<file path="src/rtl/vending_pkg.sv">
// Shared encodings for the vending core: request modes, error codes and FSM states.
package vending_pkg;

    // Request modes
    localparam logic [1:0] MODE_NOP       = 2'd0;
    localparam logic [1:0] MODE_SELL      = 2'd1;
    localparam logic [1:0] MODE_RESTOCK   = 2'd2;
    localparam logic [1:0] MODE_SET_PRICE = 2'd3;

    // Error codes; NO_STOCK also reports a restock overflow
    localparam logic [1:0] ERR_NONE     = 2'd0;
    localparam logic [1:0] ERR_BAD_ARG  = 2'd1;
    localparam logic [1:0] ERR_NO_STOCK = 2'd2;
    localparam logic [1:0] ERR_NO_FUNDS = 2'd3;

    // FSM state type and legacy-compatible encodings
    typedef logic [1:0] state_t;
    localparam state_t ST_IDLE   = 2'd0;
    localparam state_t ST_CHECK  = 2'd1;
    localparam state_t ST_COMMIT = 2'd2;

endpackage

</file>
<file path="src/rtl/stock_bank.sv">
// Per-type stock and price registers with a combinational read port and a
// single write port that updates both fields of one entry.
module stock_bank
    import vending_pkg::*;
#(
    parameter int unsigned N_TYPES       = 8,
    parameter int unsigned STOCK_W       = 4,
    parameter int unsigned MONEY_W       = 7,
    parameter int unsigned INIT_STOCK    = 5,
    parameter int unsigned DEFAULT_PRICE = 5,
    parameter int unsigned IDX_W         = 3
) (
    input  logic               clk,
    input  logic               rst,
    input  logic [IDX_W-1:0]   rd_idx,
    output logic [STOCK_W-1:0] rd_stock,
    output logic [MONEY_W-1:0] rd_price,
    input  logic               wr_en,
    input  logic [IDX_W-1:0]   wr_idx,
    input  logic [STOCK_W-1:0] wr_stock,
    input  logic [MONEY_W-1:0] wr_price
);

    logic [STOCK_W-1:0] stock_q [N_TYPES];
    logic [MONEY_W-1:0] price_q [N_TYPES];

    // Read port; out-of-range indices read as zero
    always_comb begin
        rd_stock = '0;
        rd_price = '0;
        if (32'(rd_idx) < N_TYPES) begin
            rd_stock = stock_q[rd_idx];
            rd_price = price_q[rd_idx];
        end
    end

    // Register array: reset to initial values, single guarded write
    always_ff @(posedge clk or posedge rst) begin
        if (rst) begin
            for (int unsigned i = 0; i < N_TYPES; i++) begin
                stock_q[i] <= STOCK_W'(INIT_STOCK);
                price_q[i] <= MONEY_W'(DEFAULT_PRICE);
            end
        end else if (wr_en && (32'(wr_idx) < N_TYPES)) begin
            stock_q[wr_idx] <= wr_stock;
            price_q[wr_idx] <= wr_price;
        end
    end

endmodule

</file>
<file path="src/rtl/vending_core_param.sv">
// Vending machine core: accepts a SELL / RESTOCK / SET_PRICE / NOP request,
// validates it against the stock bank, and commits it two states later.
module vending_core_param
    import vending_pkg::*;
#(
    parameter int unsigned N_TYPES       = 8,
    parameter int unsigned STOCK_W       = 4,
    parameter int unsigned MONEY_W       = 7,
    parameter int unsigned INIT_STOCK    = 5,
    parameter int unsigned DEFAULT_PRICE = 5
) (
    input  logic                       clk,
    input  logic                       rst,
    input  logic [1:0]                 mode,
    input  logic                       req,
    input  logic [$clog2(N_TYPES)-1:0] supply_type,
    input  logic [STOCK_W-1:0]         amount,
    input  logic [MONEY_W-1:0]         money,
    output logic                       busy,
    output logic                       done,
    output logic                       error,
    output logic [1:0]                 err_code,
    output logic [MONEY_W-1:0]         change
);

    localparam int unsigned IDX_W  = $clog2(N_TYPES);
    localparam int unsigned COST_W = MONEY_W + STOCK_W;

    state_t             state;
    logic [1:0]         mode_q;
    logic [IDX_W-1:0]   type_q;
    logic [STOCK_W-1:0] amount_q;
    logic [MONEY_W-1:0] money_q;

    logic [STOCK_W-1:0] rd_stock;
    logic [MONEY_W-1:0] rd_price;
    logic [STOCK_W-1:0] new_stock_q;
    logic [MONEY_W-1:0] new_price_q;
    logic               wr_en;

    logic               type_ok;
    logic [COST_W-1:0]  cost;
    logic [STOCK_W:0]   restock_sum;
    logic [1:0]         chk_code;
    logic [MONEY_W-1:0] chk_change;
    logic [STOCK_W-1:0] chk_stock;
    logic [MONEY_W-1:0] chk_price;

    assign busy  = (state != ST_IDLE);
    assign done  = (state == ST_COMMIT);
    assign wr_en = (state == ST_COMMIT) && !error && (mode_q != MODE_NOP);

    stock_bank #(
        .N_TYPES       (N_TYPES),
        .STOCK_W       (STOCK_W),
        .MONEY_W       (MONEY_W),
        .INIT_STOCK    (INIT_STOCK),
        .DEFAULT_PRICE (DEFAULT_PRICE),
        .IDX_W         (IDX_W)
    ) u_bank (
        .clk      (clk),
        .rst      (rst),
        .rd_idx   (type_q),
        .rd_stock (rd_stock),
        .rd_price (rd_price),
        .wr_en    (wr_en),
        .wr_idx   (type_q),
        .wr_stock (new_stock_q),
        .wr_price (new_price_q)
    );

    // Validate the registered request against the bank and compute the outcome
    always_comb begin
        type_ok     = (32'(type_q) < N_TYPES);
        cost        = COST_W'(rd_price) * COST_W'(amount_q);
        restock_sum = {1'b0, rd_stock} + {1'b0, amount_q};
        chk_code    = ERR_NONE;
        chk_change  = '0;
        chk_stock   = rd_stock;
        chk_price   = rd_price;
        case (mode_q)
            MODE_SELL: begin
                if (!type_ok || (amount_q == '0)) begin
                    chk_code = ERR_BAD_ARG;
                end else if (amount_q > rd_stock) begin
                    chk_code = ERR_NO_STOCK;
                end else if (cost > COST_W'(money_q)) begin
                    chk_code = ERR_NO_FUNDS;
                end else begin
                    chk_stock  = rd_stock - amount_q;
                    chk_change = money_q - cost[MONEY_W-1:0];
                end
            end
            MODE_RESTOCK: begin
                if (!type_ok) begin
                    chk_code = ERR_BAD_ARG;
                end else if (restock_sum[STOCK_W]) begin
                    chk_code = ERR_NO_STOCK;
                end else begin
                    chk_stock = restock_sum[STOCK_W-1:0];
                end
            end
            MODE_SET_PRICE: begin
                if (!type_ok) begin
                    chk_code = ERR_BAD_ARG;
                end else begin
                    chk_price = money_q;
                end
            end
            default: begin
            end
        endcase
    end

    // FSM: latch operands on accept, register the verdict in CHECK, pulse done in COMMIT
    always_ff @(posedge clk or posedge rst) begin
        if (rst) begin
            state       <= ST_IDLE;
            mode_q      <= MODE_NOP;
            type_q      <= '0;
            amount_q    <= '0;
            money_q     <= '0;
            error       <= 1'b0;
            err_code    <= ERR_NONE;
            change      <= '0;
            new_stock_q <= '0;
            new_price_q <= '0;
        end else begin
            case (state)
                ST_IDLE: begin
                    if (req) begin
                        state    <= ST_CHECK;
                        mode_q   <= mode;
                        type_q   <= supply_type;
                        amount_q <= amount;
                        money_q  <= money;
                        error    <= 1'b0;
                        err_code <= ERR_NONE;
                        change   <= '0;
                    end
                end
                ST_CHECK: begin
                    state       <= ST_COMMIT;
                    error       <= (chk_code != ERR_NONE);
                    err_code    <= chk_code;
                    change      <= chk_change;
                    new_stock_q <= chk_stock;
                    new_price_q <= chk_price;
                end
                ST_COMMIT: begin
                    state <= ST_IDLE;
                end
                default: begin
                    state <= ST_IDLE;
                end
            endcase
        end
    end

endmodule

</file>
<file path="config.mk">
export PLATFORM = asap7
export DESIGN_NAME = vending_core_param
export DESIGN_NICKNAME = d
export VERILOG_FILES = /design/src/rtl/vending_pkg.sv /design/src/rtl/stock_bank.sv /design/src/rtl/vending_core_param.sv
export SDC_FILE = /design/constraint.sdc
export NUM_CORES = 1
export LEC_CHECK = 0
export ABC_AREA = 0
export BUFFER_PORTS_ARGS = -buffer_cell BUFx2_ASAP7_75t_R
export CAP_MARGIN = 20
export CORE_MARGIN = 2
export CORE_UTILIZATION = 55
export CORNER = BC
export CTS_CLUSTER_SIZE = 28
export DETAILED_ROUTE_END_ITERATION = 10
export PLACE_DENSITY = 0.74
export SYNTH_ARGS = -nofsm -noshare
export SYNTH_HDL_FRONTEND = slang
export SYNTH_HIERARCHICAL = 1
export SYNTH_MINIMUM_KEEP_SIZE = 0
export SYNTH_SLANG_ARGS = --single-unit
</file>
<file path="constraint.sdc">
# times in ps, capacitances in fF
create_clock -name clk -period 830 [get_ports clk]
set_input_delay 124.5 -clock clk [delete_from_list [all_inputs] [get_ports clk]]
set_output_delay 124.5 -clock clk [all_outputs]
set_load 0.5 [all_outputs]
</file>
* After elaboration in Yosys (flattened, before gate mapping) *
Index checks and enable logic that the tools add are counted.

storage, ports and cells
  register bits = 127
  input port bits = 19
  output and inout bits = 12

operators by class
  eq/ne operators = 6
  $lt $le $gt $ge = 4
  reductions and logical operators = 12
  bitwise gates (word level) = 1
  $mul = 1
  multiplexer cells = 35
  add/sub/neg operators = 3

operator list
  operator                                             number
  two-way mux 7 bit                                    9
  bitwise mux 56 bit                                   1
  bitwise mux 32 bit                                   1
  two-way mux 4 bit                                    7
  binary-select mux 7 bit (select 3 bit)               1
  demux 7 bit (select 3 bit)                           1
  case mux 7 bit (2 select lines)                      1
  binary-select mux 4 bit (select 3 bit)               1
  demux 4 bit (select 3 bit)                           1
  two-way mux 2 bit                                    6
  case mux 2 bit (2 select lines)                      3
  > comparator 11 x 7 -> 1 bit                         1
  multiplier 7 x 4 -> 11 bit                           1
  case mux 4 bit (2 select lines)                      1
  nonzero test 2 bit                                   4
  subtractor 7 bit                                     1
  == test 2 bit (second input constant)                3
  adder 4 x 4 -> 5 bit                                 1
  == test 2 x 1 -> 1 bit (second input constant)       2
  >= comparator 4 bit (second input constant)          1
  > comparator 4 bit                                   1
  zero test 4 bit                                      1
  < comparator 4 x 1 -> 1 bit (second input constant)  1
  NOT 3 -> 4 bit                                       1
  other kinds (8)                                      11

* Logic depth before layout (Yosys ltp) *
Gate-level depths: netlist of the first run.

  depth in word-level cells = 12
  gate-level depth with buffers = 23

* Hierarchy *
The synthesis of the first run kept the hierarchy.

modules (own cells, without submodules)
  module              cells each  area each (um^2)  instances
  stock_bank          457         66.543            1
  vending_core_param  338         44.207            1

* Least setup slack after synthesis of the first run *
OpenSTA, ideal clock, no wires.

  path type = flip-flop to flip-flop
  from = register type_q[1]
  to = register new_stock_q[0]
  period minus slack after synthesis = 578.4 ps
  slack = 251.6 ps
  arrival = 572.8 ps
  required time = 824.4 ps
  path buffers = 3
  cell stages (with the launch flop) = 24
  path through = DFFASRHQNx1 INVx1 INVx2 AND2x2 BUFx3 OA211x2 OR4x1 BUFx2 AND2x2 XNOR2x2 XNOR2x2 FAx1 FAx1 INVx1 FAx1 XNOR2x2 XNOR2x2 FAx1 INVx1 AND4x1 NOR3x1 BUFx6f AO32x1 OR3x2

on the way
  word-level cells in the longest chain between the ends = 10
  elaborated cells on any way between the ends = 17

RTL lines
  item                                                  RTL line                   RTL
  start, declared                                       vending_core_param.sv:31   logic [IDX_W-1:0] type_q;
  start signal, assigned                                vending_core_param.sv:134  type_q <= supply_type;
  NOT 3 -> 4 bit (not written as such)                  stock_bank.sv:33           rd_price = price_q[rd_idx];
  binary-select mux 7 bit (select 3 bit)                stock_bank.sv:33
  two-way mux 7 bit (not written as such) (2 in a row)  stock_bank.sv:33
  via rd_price[0]                                       vending_core_param.sv:36   logic [MONEY_W-1:0] rd_price;
  multiplier 7 x 4 -> 11 bit                            vending_core_param.sv:75   cost = COST_W'(rd_price) * COST_W'(amount_q);
  > comparator 11 x 7 -> 1 bit                          vending_core_param.sv:87   end else if (cost > COST_W'(money_q)) begin
  two-way mux 4 bit                                     vending_core_param.sv:87
  two-way mux 4 bit                                     vending_core_param.sv:85   end else if (amount_q > rd_stock) begin
  two-way mux 4 bit                                     vending_core_param.sv:83   if (!type_ok || (amount_q == '0)) begin
  case mux 4 bit (2 select lines)                       vending_core_param.sv:81   case (mode_q)
  end signal, assigned                                  vending_core_param.sv:147  new_stock_q <= chk_stock;
  end, declared                                         vending_core_param.sv:37   logic [STOCK_W-1:0] new_stock_q;

The timed path passes the listed nets, and every way through them passes these cells. The select of a mux whose other input is x is not followed.
A chain may end at the register's enable or synchronous reset.

* Final worst setup path of the first run *
  from = register type_q[1]
  to = register new_stock_q[2]

Same word-level chain as after synthesis.

==> reports/qor.txt, run 1 <==
Status -> finished, final reports clean
Worst slack, placed -> 189.2 ps
DP HPWL -> 1478 um
CP cell instances -> INVx1, NOR2x1, OA211x2, OR4x1, AND2x2, XNOR2x2, XNOR2x2, FAx1, FAx1, INVx1, FAx1, XNOR2x2, XNOR2x2, FAx1, INVx1, AND4x1, NOR3x1, AND5x1, AO221x1
DR iter-0 viols -> 203
CTS clk-pin slew, worst paths -> 14 ps
Drt wl/cell -> 2.036 um
Final min period -> 643.2 ps
Routed vias/inst -> 7.173
# rows -> 51
Crit path kind -> reg -> reg
Detailed Routing Iterations Pass 1 -> 4
Synthesized cell area -> 110.8 um2
Most frequent cells in the layout -> 154 x NAND2x1, 127 x DFFASRHQNx1, 127 x TIEHIx1, 107 x OA21x2, 101 x INVx1
I/O pin total -> 31
Setup violations, final -> 0
Worst EP required -> 877 ps
Post-cts resize count -> 0
Vias in the first global route -> 6521
Fin crit share -> 77.50%
Hold Path Class -> reg -> reg
Layout Nets -> 962
H-tree depth -> 4
Worst-Skew Late Latency -> 64 ps
GP Congestion -> 0.5630
Clock Skew -> 6.153 ps
Max IR drop VDD -> 4072 uV
Ant. Diodes -> 0
Clock Tree Buf Depth -> 2
Max Cap Viol -> 0
Clock root buffer -> BUFx4
DRC -> 0
Final setup margin -> 186.8 ps
Die Span X -> 18.19 um
Clock Sink Count -> 127
Area growth syn-to-layout -> 10.65%
CP peak stage delay -> 61 ps
Die Y -> 18.19 um
Crit. End Element -> flip-flop
Crit path max fanout -> 12
CTS buffer count -> 17
CP Buf/Inv Count -> 3
Final instance area -> 122.5 um2
Final wirelength -> 2117 um
CORE AREA -> 194.1 um2
Slew Limit Headroom -> 38.82%
First-pass GRT wire length -> 3394 um
Crit path DAT -> 691 ps
Yosys reg bits -> 127
Port bufs -> 30
# hold bufs at CTS -> 0
Post-route setup TNS -> 0 ps
Fmax -> 1.555 GHz
Leak -> 62.58 nW
Final Hold Vio Count -> 0
Fraction of layout cells with a size suffix above 1 -> 32.20%
Seq/Total Area, Yosys -> 43.47%
Initial Util -> 57.07%
Post-CTS setup buffer count -> 0
Slew Viols, Final -> 0
Avg Cell Area, Syn -> 0.1393 um2
Total grt overflow -> 0
Commonest non-fill, non-tap cell in the layout -> NAND2x1
Cell variety after synth -> 39
Global Route Usage Sum -> 7.978%
Ys async rst share -> 100.0%
Pwr dens -> 14070 nW/um2
Dpl cell area -> 117.4 um2
CP delay by family, top -> simple AND/OR/NAND/NOR gates
Routed Antenna Nets -> 0
Startpoint types -> flip-flop
Tightest Pin Transition -> 195.8 ps
TritonCTS clock tree -> built
Slowest cell on crit path -> FAx1
Pin count of the biggest net entering global routing -> 59
DR vias -> 7460
RSZ-0062 raised after global routing -> false
Warnings from Yosys -> 33
Mapped Cells -> 795
DIE AREA -> 330.9 um2
Ys flop type -> DFFASRHQNx1
layout make-up:
type	count	area, um2
Timing Repair Buffer	33	2.508
Tap cell	102	2.974
Fill cell	1047	71.53
Multi-Input combinational cell	510	53.38
Tie cell	127	5.555
Clock inverter	14	1.502
Inverter	109	4.884
Clock buffer	18	3.601
Sequential cell	127	48.14
per-stage QoR:
stage	power (mW)	std cells	hold WS (ps)	util [%]
after floorplan	1.418	920	37.28	-
after global placement	1.483	1008	38.79	60.51
after detailed placement	1.485	1008	38.85	60.51
after CTS	1.728	1040	39.07	63.14
after global routing	1.786	1040	40.09	63.14
final	1.724	1040	39.38	63.14
worst paths after layout:
kind,start,to,slack (ps),depth (start not counted)
min in group asynchronous,rst,u_bank/stock_q[23]$_DFFE_PP0P_,82,2
min reg2reg,change[4]$_DFFE_PP0P_,change[4]$_DFFE_PP0P_,39,1
max,type_q[1]$_DFFE_PP0P_,new_stock_q[2]$_DFFE_PP0P_,187,19
max in group asynchronous,rst,u_bank/price_q[14]$_DFFE_PP1P_,581,3
max reg2reg,type_q[1]$_DFFE_PP0P_,new_stock_q[2]$_DFFE_PP0P_,187,19
min,change[4]$_DFFE_PP0P_,change[4]$_DFFE_PP0P_,39,1
per-layer routing:
metal | routed length (um) | GRT usage, % | up-vias
M2 | 796 | 18.51 | 4249
M5 | 31 | 1.473 | 0
M7 | 0 | 0 | -
M3 | 1116 | 16.70 | 442
M1 | - | - | 2723
M6 | 0 | 0 | 0
M4 | 172 | 2.065 | 46
kinds of logic (layout without fill, tap and decap cells):
family / Yosys count / after routing / share of synthesized area (%)
buf+inv: 156 / 174 / 8.254
other cells: 2 / 127 / 0.07899
simple gates: 263 / 263 / 21.35
fa+ha+maj: 24 / 24 / 4.028
xor+xnor: 18 / 18 / 2.620
compound gates: 205 / 205 / 20.19
flops: 127 / 127 / 43.47
sequential cells by signal (all words and copies together) (netlist names):
name	count
u_bank/price_q	56
u_bank/stock_q	32
change	7
money_q	7
new_price_q	7
amount_q	4
new_stock_q	4
type_q	3
err_code	2
mode_q	2
state	2
error	1
cells in the mapped netlist, types with 3 or more instances:
library cell | n | area, um2
NAND2x1 | 154 | 13.47
DFFASRHQNx1 | 127 | 48.14
OA21x2 | 107 | 10.92
INVx1 | 103 | 4.505
OA211x2 | 57 | 6.648
AND2x2 | 33 | 2.887
BUFx2 | 28 | 2.041
OR3x1 | 23 | 2.012
FAx1 | 18 | 3.674
OR4x1 | 17 | 1.735
XNOR2x2 | 14 | 2.245
AO21x1 | 11 | 0.9623
AND3x1 | 10 | 0.8748
AOI21x1 | 10 | 1.166
BUFx3 | 9 | 0.7873
NOR2x1 | 9 | 0.7873
AO32x1 | 8 | 0.9331
AO221x1 | 6 | 0.8748
INVx2 | 6 | 0.3499
MAJx2 | 6 | 0.7873
BUFx6f | 5 | 0.7290
OR2x2 | 5 | 0.4374
AND4x1 | 4 | 0.4082
BUFx4f | 4 | 0.4666
OAI22x1 | 3 | 0.4374
XOR2x2 | 3 | 0.4811
power by group:
part | internal (mW) | leakage [nW] | switching, mW | total (mW)
clock | 0.133 | 4.43 | 0.109 | 0.242
sequential | 0.368 | 14.8 | 0.0851 | 0.453
combinational | 0.519 | 43.4 | 0.511 | 1.03
(Power assumes the default switching activity.)
==> run 2, diff against run 1 <==
PLACE_DENSITY = 0.77   (was 0.74)
clock period = 540 ps   (was 830 ps; I/O delays follow)
==> run 2 against run 1 <==
  * Cell area rose by 2.7%
  * Utilization rose by 1.7 points
  * Count of clock-buffer cells in the layout rose by 7
  * Setup slack got worse by 180 ps
  * Non-clock buffer count rose by 27
  * First-iteration DRC count fell by 1.5%
  * Critical path type unchanged
  * Largest power group unchanged
==> reports/qor.txt, run 2 (synthesized netlist as in run 1, its figures left out) <==
Worst EP required -> 587 ps (-290 ps)
Max Cap Viol -> 0 (unchanged)
Slew Viols, Final -> 0 (unchanged)
Clock Sink Count -> 127 (unchanged)
Reg-to-reg setup timing slack -> 10 ps (-177 ps)
GP Congestion -> 0.5545 (-1.5%)
# rows -> 51 (unchanged)
CP cell instances -> INVx4, BUFx10, NAND2x1, OA211x2, OR4x1, AND2x2, XNOR2x2, XNOR2x2, FAx1, BUFx3, FAx1, INVx1, FAx1, FAx1, INVx1, AND4x1, NOR3x1, BUFx3, OAI21x1, AO32x1
Global Route Usage Sum -> 8.238% (+0.26 points)
Switching share of power -> 39.25% (-1.6 points)
Worst-Skew Late Latency -> 63 ps (about the same)
H-tree depth -> 4 (unchanged)
Most frequent cells in the layout -> 154 x NAND2x1, 127 x DFFASRHQNx1, 127 x TIEHIx1, 107 x OA21x2, 99 x INVx1
Worst r2r src -> type_q[0]$_DFFE_PP0P_
CP dominant cell by count -> FAx1
Largest registers -> u_bank/price_q: 56 flops, u_bank/stock_q: 32 flops
DRC -> 0 (unchanged)
Top reg by flops -> u_bank/price_q
Crit. End Element -> flip-flop
Final wirelength -> 2194 um (+3.6%)
Clock power frac -> 14.2% (+0.2 points)
Worst slack, placed -> -9.823 ps (-199.0 ps)
DP HPWL -> 1516 um (+2.6%)
DR iter-0 viols -> 200 (-1.5%)
Clock Tree Buf Depth -> 2 (unchanged)
# hold bufs at CTS -> 0 (unchanged)
Layout Nets -> 991 (+3.0%)
Leak -> 65.85 nW (+5.2%)
Commonest non-fill, non-tap cell in the layout -> NAND2x1
CP peak stage delay -> 58 ps (-3 ps)
Area growth syn-to-layout -> 13.61%
Fill cells -> 1046 (-0.096%)
Combinational Power Share -> 60.8% (+1.1 points)
Clock root buffer -> BUFx4
DR vias -> 7638 (+2.4%)
CTS clk-pin slew, worst paths -> 12 ps (-2 ps)
Max IR drop VDD -> 9175 uV (+130%)
R2R depth -> 20 (+1)
RR Endpoint -> err_code[0]$_DFFE_PP0P_
Initial Util -> 57.07% (unchanged)
Slew Limit Headroom -> 33.07% (-5.7 points)
Crit path max fanout -> 40 (+28)
Crit path DAT -> 577 ps (-113 ps)
Startpoint types -> flip-flop
Die Y -> 18.19 um (unchanged)
Cell Count Post-Placement -> 1027 (+1.9%)
Tot Pwr -> 2.795 mW (+62%)
Clock Skew -> 4.448 ps (-1.705 ps)
Fin crit share -> 98.17% (+21 points)
Ant. Diodes -> 0 (unchanged)
Crit path to -> err_code[0]$_DFFE_PP0P_
Crit path kind -> reg -> reg
Pin count of the biggest net entering global routing -> 52 (-12%)
Drt wl/cell -> 2.052 um (+0.83%)
Vias in the first global route -> 6658 (+2.1%)
Finished Layout Cells -> 1069 (+2.8%)
Slowest cell on crit path -> DFFASRHQNx1
Final setup margin -> 9.866 ps (-176.9 ps)
Port bufs -> 30 (unchanged)
TritonCTS clock tree -> built
Die Span X -> 18.19 um (unchanged)
First-pass GRT wire length -> 3486 um (+2.7%)
Fmax -> 1.886 GHz (+21%)
Psw -> 1.097 mW (+56%)
P_int -> 1.698 mW (+67%)
Fraction of layout cells with a size suffix above 1 -> 34.64% (+2.4 points)
Routed Antenna Nets -> 0 (unchanged)
RSZ-0062 raised after global routing -> true
CORE AREA -> 194.1 um2 (unchanged)
CTS buffer count -> 17 (unchanged)
Final Hold Vio Count -> 0 (unchanged)
Final min period -> 530.1 ps (-113.1 ps)
Hold Path Class -> in -> reg
Total grt overflow -> 0 (unchanged)
I/O pin total -> 31 (unchanged)
Pwr dens -> 22210 nW/um2 (+58%)
Max FFs per register -> 56 (unchanged)
DIE AREA -> 330.9 um2 (unchanged)
Routed vias/inst -> 7.145 (-0.39%)
Status -> finished, final reports clean
Detailed Routing Iterations Pass 1 -> 4 (unchanged)
Sequential power share -> 25.0% (-1.3 points)
Tightest Pin Transition -> 214.2 ps (+18.38 ps)
Crit. Startpoint -> type_q[0]$_DFFE_PP0P_
Setup violations, final -> 0 (unchanged)
==> run 2: cell count changes in the layout (fill, tap and decap cells not counted), sizes merged <==
| cell | previous run | this run |
|---|---|---|
| BUF | 51 | 85 |
| INV | 122 | 118 |
| CKINVDC | 1 | 0 |
==> run 2: cell type report <==
| type | count | area (um2) | area share (%) |
|---|---|---|---|
| multi-input cells | 510 | 53.55 | 42.56 |
| flip-flops and latches | 127 | 48.14 | 38.26 |
| tie cells | 127 | 5.555 | 4.415 |
| repair buffers | 60 | 5.278 | 4.195 |
| inverters | 109 | 4.943 | 3.928 |
| clock buffers | 25 | 4.695 | 3.731 |
| well taps | 102 | 2.974 | 2.364 |
| clock inverters | 7 | 0.5686 | 0.4519 |
| repair inverters | 2 | 0.1166 | 0.09270 |
==> run 2: power by group through the flow <==
stage                     sequential (mW)  combinational (mW)  clock, mW
after floorplan                     0.686                1.50          0
after global placement              0.702                1.62          0
after detailed placement            0.700                1.64          0
after CTS                           0.696                1.66      0.398
after global routing                0.707                1.77      0.410
final                               0.698                1.70      0.397
==> run 2: metrics by stage <==
stage	hold slack, ps	area, um2	util [%]	TNS (ps)
final	32.78	125.8	64.83	0
after floorplan	37.28	116.7	-	-42.59
after CTS	30.80	125.0	64.41	0
after global placement	39.22	119.1	61.36	-10.45
after global routing	28.89	125.8	64.83	-2.209
after detailed placement	38.81	119.5	61.57	-48.12
==> run 2: per-layer routing <==
layer | GRT usage, % | routed length (um) | vias up | part of all wire [%]
M6 | 0 | 0 | 0 | 0
M5 | 1.412 | 22 | 0 | 1.0
M3 | 16.52 | 1105 | 444 | 50
M1 | - | - | 2781 | -
M4 | 2.518 | 237 | 28 | 11
M2 | 19.71 | 827 | 4385 | 38
M7 | 0 | 0 | - | 0
==> run 2: how the worst min path moves through the flow <==
| stage | from | end | slack, ps | cells after the start |
|---|---|---|---|---|
| 2_1_floorplan | change[3]$_DFFE_PP0P_ | change[3]$_DFFE_PP0P_ | 37 | 1 |
| 3_3_place_gp | new_price_q[1]$_DFFE_PP0P_ | new_price_q[1]$_DFFE_PP0P_ | 39 | 1 |
| 3_5_place_dp | change[3]$_DFFE_PP0P_ | change[3]$_DFFE_PP0P_ | 39 | 1 |
| 4_1_cts | money[1] | money_q[1]$_DFFE_PP0P_ | 31 | 2 |
| 5_1_grt | money[1] | money_q[1]$_DFFE_PP0P_ | 29 | 2 |
| 6_report | money[0] | money_q[0]$_DFFE_PP0P_ | 33 | 2 |
==> run 2: repair_timing <==
item,4_1_cts,5_1_grt
cloned,0,2
setup buffers,3,5
hold endpoints to repair,0,0
setup endpoints to repair,12,13
pin swaps,2,13
resized for setup,0,5
==> run 2: critical path, delay by kind of cell, from the launching register on <==
family | cells | cell delay (ps)
xor+xnor | 2 | 49
compound gates | 3 | 54
buf+inv | 6 | 108
fa+ha+maj | 4 | 109
flops | 1 | 58
simple gates | 5 | 122
==> run 3, diff against run 2 <==
SETUP_SLACK_MARGIN = 30.0   (was not set)
==> run 3 against run 2 <==
  * Cell count is 0.56% higher
  * Register-to-register slack hardly changed
  * Utilization is 0.32 points higher
  * Sequential cell count stayed put
  * Critical path depth stayed put
  * Via count is 2.0% higher
  * Setup slack better by 1.3 ps
  * Critical path type unchanged
  * Largest cell class unchanged
==> reports/qor.txt, run 3 (synthesized netlist as in run 1, its figures left out) <==
Status -> finished, final reports clean
Vias in the first global route -> 6858 (+3.0%)
Cell Count Post-Placement -> 1031 (+0.39%)
DR iter-0 viols -> 223 (+12%)
RSZ-0062 raised after global routing -> true
Finished Layout Cells -> 1075 (+0.56%)
Slew Limit Headroom -> 46.57% (+13 points)
Clock root buffer -> BUFx4
H-tree depth -> 4 (unchanged)
Area growth syn-to-layout -> 14.18%
Die Y -> 18.19 um (unchanged)
Slew Viols, Final -> 0 (unchanged)
Routed Antenna Nets -> 0 (unchanged)
GP Congestion -> 0.5578 (+0.60%)
Crit. End Element -> flip-flop
Clock Sink Count -> 127 (unchanged)
Clock Tree Buf Depth -> 2 (unchanged)
Fin crit share -> 97.94% (-0.24 points)
First-pass GRT wire length -> 3527 um (+1.2%)
Psw -> 1.096 mW (-0.12%)
Crit path DAT -> 585 ps (+8 ps)
Crit path max fanout -> 10 (-75%)
Drt wl/cell -> 2.037 um (-0.74%)
DIE AREA -> 330.9 um2 (unchanged)
Worst EP required -> 596 ps (+9 ps)
Most frequent cells in the layout -> 153 x NAND2x1, 127 x DFFASRHQNx1, 127 x TIEHIx1, 107 x OA21x2, 99 x INVx1
DP HPWL -> 1528 um (+0.77%)
Max Cap Viol -> 0 (unchanged)
Initial Util -> 57.07% (unchanged)
Largest registers -> u_bank/price_q: 56 flops, u_bank/stock_q: 32 flops
# hold bufs at CTS -> 0 (unchanged)
Worst-Skew Late Latency -> 62 ps (about the same)
Leak -> 66.46 nW (+0.93%)
P_int -> 1.712 mW (+0.86%)
DRC -> 0 (unchanged)
Die Span X -> 18.19 um (unchanged)
Final wirelength -> 2190 um (-0.18%)
Routed vias/inst -> 7.245 (+1.4%)
CP cell instances -> INVx4, NAND2x1, OA211x2, OR4x1, AND2x4, XNOR2x2, XNOR2x2, FAx1, FAx1, INVx1, FAx1, XNOR2x2, XNOR2x2, FAx1, INVx1, AND4x1, NOR3x1, BUFx3, AO32x1, OR3x2
Global Route Usage Sum -> 8.265% (+0.027 points)
Combinational Power Share -> 60.7% (about the same)
Sequential power share -> 24.9% (about the same)
M3 routed WL -> 1080 um (-2.3%)
WL M2 -> 809 um (-2.2%)
DR vias -> 7788 (+2.0%)
Tightest Pin Transition -> 171.0 ps (-43.20 ps)
Max IR drop VDD -> 9212 uV (+0.41%)
Final Hold Vio Count -> 0 (unchanged)
CTS buffer count -> 17 (unchanged)
Clock Skew -> 3.667 ps (-0.7808 ps)
CTS clk-pin slew, worst paths -> 11 ps (about the same)
Detailed Routing Iterations Pass 1 -> 4 (unchanged)
Setup violations, final -> 0 (unchanged)
Max FFs per register -> 56 (unchanged)
Hold Path Class -> in -> reg
Port bufs -> 30 (unchanged)
Fraction of layout cells with a size suffix above 1 -> 35.05% (+0.40 points)
Fmax -> 1.891 GHz (+0.24%)
TritonCTS clock tree -> built
Ant. Diodes -> 0 (unchanged)
Clock power frac -> 14.4% (+0.2 points)
Pwr dens -> 22210 nW/um2 (about the same)
M4 Wirelength -> 271 um (+14%)
Layout Nets -> 997 (+0.61%)
Top reg by flops -> u_bank/price_q
Startpoint types -> flip-flop
I/O pin total -> 31 (unchanged)
Switching share of power -> 39.02% (-0.23 points)
CORE AREA -> 194.1 um2 (unchanged)
# rows -> 51 (unchanged)
Pin count of the biggest net entering global routing -> 51 (-1.9%)
Total grt overflow -> 0 (unchanged)
CP peak stage delay -> 51 ps (-7 ps)
Final min period -> 528.9 ps (-1.276 ps)
Crit path kind -> reg -> reg
Commonest non-fill, non-tap cell in the layout -> NAND2x1
Slowest cell on crit path -> FAx1
Tot Pwr -> 2.808 mW (+0.48%)
-- run 3: final timing paths --
check                                            from                        endpoint  slack, ps  cells past startpoint
min                                          money[6]          money_q[6]$_DFFE_PP0P_         33                      2
max                             type_q[0]$_DFFE_PP0P_      new_stock_q[0]$_DFFE_PP0P_         11                     20
max in group asynchronous                         rst  u_bank/price_q[30]$_DFFE_PP1P_        335                      3
min in group asynchronous                         rst      new_stock_q[3]$_DFFE_PP0P_         36                      2
max reg2reg                     type_q[0]$_DFFE_PP0P_      new_stock_q[0]$_DFFE_PP0P_         11                     20
min reg2reg                new_price_q[3]$_DFFE_PP0P_      new_price_q[3]$_DFFE_PP0P_         40                      1
-- run 3: routing by layer --
metal | vias up | global-route usage (%) | part of all wire (%)
M1 | 2792 | - | -
M2 | 4429 | 19.50 | 37
M3 | 536 | 16.54 | 49
M4 | 31 | 2.518 | 12
M5 | 0 | 1.756 | 1.3
M6 | 0 | 0 | 0
M7 | - | 0 | 0
-- run 3: what timing repair did --
| item | in CTS | in global routing |
|---|---|---|
| cloned | 0 | 1 |
| pin swaps | 8 | 5 |
| setup endpoints to repair | 14 | 14 |
| setup buffers | 8 | 3 |
| resized for setup | 4 | 1 |
-- run 3: layout make-up --
cell class	instances	area, um2
fill	1039	67.62
timing repair inverter	1	0.05832
tap	102	2.974
sequential	127	48.14
clock inverter	7	0.5540
clock buffer	25	4.841
tie	127	5.555
inverter	109	4.943
multi-input combinational	510	53.61
timing repair buffer	67	5.774
-- run 3: critical path: cells and delay by family (launching register included) --
family / cells / cell delay (ps)
adder cells (fa/ha/maj): 4 / 126
flip-flops: 1 / 50
AO/OA/AOI/OAI: 2 / 48
XOR/XNOR: 4 / 100
AND/OR/NAND/NOR: 6 / 131
buffers and inverters: 4 / 64
-- run 3: power groups by stage --
stage	combinational (mW)	sequential, mW	clock [mW]
2_1_floorplan	1.50	0.686	0
3_3_place_gp	1.62	0.703	0
3_5_place_dp	1.63	0.700	0
4_1_cts	1.69	0.698	0.405
5_1_grt	1.78	0.707	0.417
6_report	1.71	0.699	0.403
-- run 3: through the flow --
step	utilization [%]	area, um2	TNS (ps)	worst slack (ps)	hold slack, ps
finish	65.16	126.5	0	11.14	33.12
global route	65.16	126.5	-8.735	-5.284	29.38
CTS	64.96	126.1	0	17.82	31.59
detailed placement	61.75	119.8	-56.75	-11.09	39.45
global placement	61.54	119.4	-16.55	-5.439	39.21
floorplan	-	116.7	-42.59	-15.93	37.28
